`config.mk`:
```
export PLATFORM = ihp-sg13g2
export DESIGN_NAME = pipelined_tile_multiplier
export DESIGN_NICKNAME = d
export VERILOG_FILES = /design/src/rtl/mult_pkg.sv /design/src/rtl/mult_tile.sv /design/src/rtl/pipelined_tile_multiplier.sv
export SDC_FILE = /design/constraint.sdc
export NUM_CORES = 2
export LEC_CHECK = 0
export ABC_AREA = 1
export BUFFER_PORTS_ARGS = -buffer_cell sg13g2_buf_2
export CAP_MARGIN = 20
export CELL_PAD_IN_SITES_DETAIL_PLACEMENT = 1
export CELL_PAD_IN_SITES_GLOBAL_PLACEMENT = 2
export CORE_ASPECT_RATIO = 0.8
export CORE_MARGIN = 20
export CORE_UTILIZATION = 40
export DETAILED_ROUTE_END_ITERATION = 16
export PLACE_DENSITY = 0.89
export SETUP_SLACK_MARGIN = 0.3
export SYNTH_ARGS = -nofsm -noshare
export SYNTH_HDL_FRONTEND = slang
export SYNTH_SLANG_ARGS = --single-unit
```
`constraint.sdc`:
```
create_clock -name clk -period 13.8 [get_ports clk]
set_input_delay 2.07 -clock clk [delete_from_list [all_inputs] [get_ports clk]]
set_output_delay 2.07 -clock clk [all_outputs]
set_load 0.02 [all_outputs]
```
`src/rtl/mult_pkg.sv`:
```
// Shared constants, helpers and types for the tiled multiplier.
package mult_pkg;

  localparam int unsigned DEFAULT_TILE = 8;
  localparam int unsigned MULT_LATENCY = 4;

  // Widest product the tiled multiplier is used for (64x64 operands).
  localparam int unsigned MAX_PROD_W   = 128;

  // Carry-save pair; sum + carry (mod 2^width) is the represented value.
  // Sized for the widest product. The multiplier declares its own copy
  // sized to its parameters so it carries no unused bits.
  typedef struct packed {
    logic [MAX_PROD_W-1:0] sum;
    logic [MAX_PROD_W-1:0] carry;
  } csa_pair_t;

  // Tiles per operand edge.
  function automatic int unsigned num_tiles(input int unsigned width,
                                            input int unsigned tile);
    return width / tile;
  endfunction

endpackage

```
`src/rtl/mult_tile.sv`:
```
// Combinational TILE x TILE unsigned multiplier producing a 2*TILE product.
//  a, b : tile operands
//  p    : full-width unsigned product
module mult_tile
  import mult_pkg::*;
#(
  parameter int unsigned TILE = DEFAULT_TILE
) (
  input  logic [TILE-1:0]   a,
  input  logic [TILE-1:0]   b,
  output logic [2*TILE-1:0] p
);

  assign p = (2*TILE)'(a) * (2*TILE)'(b);

endmodule

```
`src/rtl/pipelined_tile_multiplier.sv`:
```
// Four-stage WIDTH x WIDTH multiplier built from TILE x TILE tile products,
// unsigned or two's complement per transaction, valid/ready on both sides.
//  clk, rst            : clock, asynchronous active-high reset
//  in_valid/in_ready   : operand handshake (in_ready is combinational)
//  in_a, in_b          : operands
//  in_signed           : 1 = both operands two's complement
//  out_valid/out_ready : product handshake
//  out_product         : 2*WIDTH-bit product
//  busy                : any stage holds a valid transaction
module pipelined_tile_multiplier
  import mult_pkg::*;
#(
  parameter int unsigned WIDTH = 32,
  parameter int unsigned TILE  = DEFAULT_TILE
) (
  input  logic               clk,
  input  logic               rst,
  input  logic               in_valid,
  output logic               in_ready,
  input  logic [WIDTH-1:0]   in_a,
  input  logic [WIDTH-1:0]   in_b,
  input  logic               in_signed,
  output logic               out_valid,
  input  logic               out_ready,
  output logic [2*WIDTH-1:0] out_product,
  output logic               busy
);

  localparam int unsigned NT    = num_tiles(WIDTH, TILE);
  localparam int unsigned PW    = 2 * WIDTH;
  localparam int unsigned TPW   = 2 * TILE;
  localparam int unsigned NPROD = NT * NT;
  // Tile products, two correction rows, and the +2 that completes both negations.
  localparam int unsigned NROWS = NPROD + 3;

  typedef struct packed {
    logic [PW-1:0] sum;
    logic [PW-1:0] carry;
  } csa_t;

  if ((WIDTH % TILE) != 0) begin : g_bad_width
    $error("pipelined_tile_multiplier: WIDTH must be a multiple of TILE");
  end

  // Global stall: every stage advances together or not at all.
  logic en;
  logic accept;
  assign en       = !out_valid || out_ready;
  assign in_ready = en;
  assign accept   = in_valid && en;

  // Stage 1: operand capture.
  logic             v1;
  logic [WIDTH-1:0] s1_a;
  logic [WIDTH-1:0] s1_b;
  logic             s1_signed;

  always_ff @(posedge clk or posedge rst) begin
    if (rst) begin
      v1        <= 1'b0;
      s1_a      <= '0;
      s1_b      <= '0;
      s1_signed <= 1'b0;
    end else if (en) begin
      v1        <= accept;
      s1_a      <= in_a;
      s1_b      <= in_b;
      s1_signed <= in_signed;
    end
  end

  // Tile products; entry (i*NT+j) is a slice i times b slice j.
  logic [NPROD*TPW-1:0] tp;

  for (genvar i = 0; i < NT; i++) begin : g_ti
    for (genvar j = 0; j < NT; j++) begin : g_tj
      mult_tile #(.TILE(TILE)) u_tile (
        .a (s1_a[i*TILE +: TILE]),
        .b (s1_b[j*TILE +: TILE]),
        .p (tp[(i*NT+j)*TPW +: TPW])
      );
    end
  end

  // Stage 2: tile products and signed corrections.
  logic                 v2;
  logic [NPROD*TPW-1:0] s2_tp;
  logic [WIDTH-1:0]     s2_corr_a;
  logic [WIDTH-1:0]     s2_corr_b;

  always_ff @(posedge clk or posedge rst) begin
    if (rst) begin
      v2        <= 1'b0;
      s2_tp     <= '0;
      s2_corr_a <= '0;
      s2_corr_b <= '0;
    end else if (en) begin
      v2        <= v1;
      s2_tp     <= tp;
      s2_corr_a <= (s1_signed && s1_a[WIDTH-1]) ? s1_b : '0;
      s2_corr_b <= (s1_signed && s1_b[WIDTH-1]) ? s1_a : '0;
    end
  end

  // Each tile product lands on its diagonal weight 2^((i+j)*TILE).
  logic [PW-1:0] rows [NROWS];

  for (genvar i = 0; i < NT; i++) begin : g_ri
    for (genvar j = 0; j < NT; j++) begin : g_rj
      assign rows[i*NT+j] = PW'(s2_tp[(i*NT+j)*TPW +: TPW]) << ((i + j) * TILE);
    end
  end

  // -(corr << WIDTH) = ~(corr << WIDTH) + 1; the two +1s are merged into one row of 2.
  assign rows[NPROD]   = {~s2_corr_a, {WIDTH{1'b1}}};
  assign rows[NPROD+1] = {~s2_corr_b, {WIDTH{1'b1}}};
  assign rows[NPROD+2] = PW'(2);

  // 3:2 compression of all rows into one carry-save pair.
  csa_t csa_d;

  always_comb begin : csa_chain
    logic [PW-1:0] s_t;
    logic [PW-1:0] c_t;
    logic [PW-1:0] s_n;
    logic [PW-1:0] c_n;
    s_t = '0;
    c_t = '0;
    s_n = '0;
    c_n = '0;
    for (int r = 0; r < NROWS; r++) begin
      s_n = s_t ^ c_t ^ rows[r];
      c_n = ((s_t & c_t) | (s_t & rows[r]) | (c_t & rows[r])) << 1;
      s_t = s_n;
      c_t = c_n;
    end
    csa_d.sum   = s_t;
    csa_d.carry = c_t;
  end

  // Stage 3: carry-save result.
  logic v3;
  csa_t s3;

  always_ff @(posedge clk or posedge rst) begin
    if (rst) begin
      v3 <= 1'b0;
      s3 <= '0;
    end else if (en) begin
      v3 <= v2;
      s3 <= csa_d;
    end
  end

  // Stage 4: carry-propagate add; product register only moves for valid data.
  always_ff @(posedge clk or posedge rst) begin
    if (rst) begin
      out_valid   <= 1'b0;
      out_product <= '0;
    end else if (en) begin
      out_valid <= v3;
      if (v3) begin
        out_product <= s3.sum + s3.carry;
      end
    end
  end

  // busy tracks the OR of the next-cycle stage valids; it holds during a stall.
  always_ff @(posedge clk or posedge rst) begin
    if (rst) begin
      busy <= 1'b0;
    end else if (en) begin
      busy <= accept | v1 | v2 | v3;
    end
  end

endmodule

```
==> metrics.md <==
| Metric | Value |
|---|---|
| Outcome | `finished with violations` |
| Violated checks | `max-fanout violations` |
| Syn_nets | `10,537` |
| Worst clock skew | `24.8 ps` |
| FF/Latch Area | `28,300 sq um` |
| Area of the die | `348,000 sq um` |
| Critical path, cell by cell | `buf_2, nor2b_1, inv_1, buf_1, buf_1, buf_1, buf_1, buf_1, buf_1, buf_1, buf_1, buf_1, buf_1, buf_1, buf_1, nor2_1, a21oi_1` |
| Portion of the clock cycle consumed by the worst path in the final layout | `34.2%` |
| Std-Cell Core Area | `300,000 sq um` |
| Synthesis warning total | `1` |
| Root Driver | `sg13g2_buf_16` |
| # Post-CTS Setup Buffers | `0` |
| Setup TNS after final layout | `0 ps` |
| Top cell family by delay on the critical path | `buffers and inverters` |
| Max cap viols | `0` |
| Number of CTS-inserted buffers | `90` |
| Ant. Diodes | `0` |
| Biggest cell delay along the critical path | `270 ps` |
| Main synth FF type | `sg13g2_dfrbpq_1` |
| Required time at the endpoint of the critical path | `14,030 ps` |
| Maximum count of clock buffers along a single path | `3` |
| Worst-Skew Late Latency | `380 ps` |
| Synthesis-to-finish area growth | `4.90%` |
| WS Path Type | `in2reg` |
| Achievable frequency | `0.212 GHz` |
| Gate Count Post-Synth | `10,468` |
| Number of hold violations in the final report | `0` |
| I/O pin count | `136` |
| Netlist area before placement | `121,000 sq um` |
| Most area-hungry cell type in the Yosys netlist | `sg13g2_dfrbpq_1` |
| Via density per instance | `5.87` |
| Total global routing track utilization | `10.8%` |
| Final Setup Violations | `0` |
| Transition at the pin with the smallest max-transition slack | `594 ps` |
| Total Wirelength | `296 mm` |
| Detail Placement HPWL | `252 mm` |
| Clock transition time at the flip-flop clock pins of the worst setup and hold paths | `30 ps` |
| Number of antenna violations at the first check in global routing | `1` |
| Avg Cell Area, Syn | `11.5 sq um` |
| Cell with the largest stage delay on the worst path | `sg13g2_buf_1` |
| Number of buffers inserted for hold repair after clock tree synthesis | `0` |
| Slack of the worst reg-to-reg path | `9700 ps` |
| Number of sinks driven by the clock tree | `578` |
| Number of remaining DRC errors | `0` |
| Commonest cells after routing, fill and taps aside | `sg13g2_nand2_1, sg13g2_xnor2_1, sg13g2_nor2_1` |
| Arrival time of data at the critical path endpoint | `4950 ps` |
| DRT antenna net count | `0` |
| First-pass GRT wire length | `455 mm` |
| Number of buffer and inverter stages on the critical path | `14` |
| Count of input and output buffers | `135` |
| Detailed router's first-iteration violation count | `2,547` |
| Placed inst area | `122,000 sq um` |
| Class of the worst hold path | `reg2reg` |
| Nets | `10,857` |
| Combined area of the multi-input logic cells | `83,000 sq um` |
| Worst max-slew margin expressed relative to the limit | `76.3%` |
| Sort of element at the start of the critical path | `input port` |
| Post-synthesis sequential area ratio | `23.4%` |
| Number of H-tree branching levels | `4` |
| Cts repair resizes | `0` |
| Non-Filler Cell Area, Final | `127,000 sq um` |
| Filler instances | `22,874` |
| Fraction of layout cells with a size suffix above 1 | `3.63%` |
| Critical path peak fanout | `8` |
| Cell Rows | `129` |
| TritonCTS clock tree | `built` |
| Wirelength per Cell | `27.4 um` |
| Final Slew Violations | `0` |
| Final weighted congestion in routability-driven placement | `0.473` |
| Starting density of the core | `40.4%` |
| Library cell appearing most often on the critical path | `sg13g2_buf_1` |
| Kind of capture point of the worst setup path | `register` |
| Via Count | `63,330` |
| Height of the die | `532 um` |
| Minimum clock period | `4720 ps` |
| Num tapcells | `0` |
| Number of max-fanout violations in the final report | `1` |
| Top area cells in the synthesized netlist | `sg13g2_dfrbpq_1, sg13g2_xnor2_1, sg13g2_nand2_1` |
| Unique cell type count in the Yosys netlist | `39` |
| Number of detailed-routing iterations run before antenna repair | `6` |
| Synth top area share | `23.4%` |
| Post-layout util | `42.3%` |
| Commonest non-fill, non-tap cell in the layout | `sg13g2_nand2_1` |
| Pin count of the biggest net entering global routing | `17` |
| Setup repair after global routing missed its margin | `false` |
| Number of global-route vias before repair | `66,649` |
| Die extent in x | `655 um` |
| Seq cells post-synth | `578` |
| Total overflow reported by the global router | `0` |
==> Yosys cell counts, types with 10 or more instances <==
| cell | n |
|---|---|
| sg13g2_buf_1 | 355 |
| sg13g2_inv_1 | 1060 |
| sg13g2_nor3_1 | 62 |
| sg13g2_nand2b_1 | 322 |
| sg13g2_a22oi_1 | 67 |
| sg13g2_and2_1 | 129 |
| sg13g2_nor2_1 | 1137 |
| sg13g2_a21oi_1 | 979 |
| sg13g2_xnor2_1 | 1213 |
| sg13g2_mux2_1 | 42 |
| sg13g2_nand2_2 | 66 |
| sg13g2_a21oi_2 | 21 |
| sg13g2_nor2_2 | 43 |
| sg13g2_o21ai_1 | 447 |
| sg13g2_dfrbpq_1 | 578 |
| sg13g2_inv_2 | 12 |
| sg13g2_and3_1 | 15 |
| sg13g2_nand3_1 | 177 |
| sg13g2_a21o_1 | 130 |
| sg13g2_buf_2 | 84 |
| sg13g2_nand2_1 | 2115 |
| sg13g2_or2_1 | 59 |
| sg13g2_a221oi_1 | 10 |
| sg13g2_nor2b_1 | 392 |
| sg13g2_xor2_1 | 901 |
==> tightest hold or removal path, delay by kind of cell (launching register included) <==
kind               cells  cell delay, ps
DFF                    1             170
AOI/OAI and AO/OA      1              40
and+or+nand+nor        1              40
==> routing by layer <==
metal	GRT usage, %	vias up	wire length (um)
Metal1	-	33420	-
Metal2	25.9	29077	159000
Metal3	17.8	829	131000
Metal4	0.0717	4	5840
Metal5	0	-	51
==> cells by family after synthesis <==
| group | Yosys count | synth area share [%] |
|---|---|---|
| xor gates and xnor gates | 2114 | 25.4 |
| DFF | 578 | 23.4 |
| and+or+nand+nor | 4553 | 29.6 |
| buffers and inverters | 1527 | 7.92 |
| muxes | 42 | 0.630 |
| AOI/OAI and AO/OA | 1654 | 13.0 |
==> final timing paths <==
path | from | to | cells past startpoint
setup reg to reg | s1_a[18] | s2_tp[174] | 25
setup / recovery | out_ready | s2_tp[105] | 17
max in group asynchronous | rst | s2_tp[15] | 11
min in group asynchronous | rst | s2_tp[250] | 3
hold / removal | out_product[39] | out_product[39] | 2
hold reg to reg | out_product[39] | out_product[39] | 2
==> area by class of cell <==
cell class / instances / area share [%]
multi-input combinational: 8363 / 65.4
sequential: 578 / 22.3
inverter: 1072 / 4.62
timing repair buffer: 683 / 4.10
clock buffer: 98 / 3.51
==> registers in the layout, indices dropped and copies added (netlist names) <==
| name | count |
|---|---|
| busy | 1 |
| out_product | 64 |
| out_valid | 1 |
| s1_a | 32 |
| s1_b | 32 |
| s1_signed | 1 |
| s2_corr_a | 31 |
| s2_corr_b | 31 |
| s2_tp | 256 |
| s3 | 126 |
| v1 | 1 |
| v2 | 1 |
| v3 | 1 |
==> through the flow <==
stage | worst slack, ps | std cells | hold slack (ps)
floorplan | 1820 | 10468 | 268
global placement | 8900 | 10696 | 281
detailed placement | 8770 | 10696 | 283
CTS | 9200 | 10794 | 292
global route | 8880 | 10794 | 298
finish | 9080 | 10794 | 291
Power is left out: the tool's default activity adds up to more than one toggle a clock period on the data nets, which glitch-free logic cannot reach.
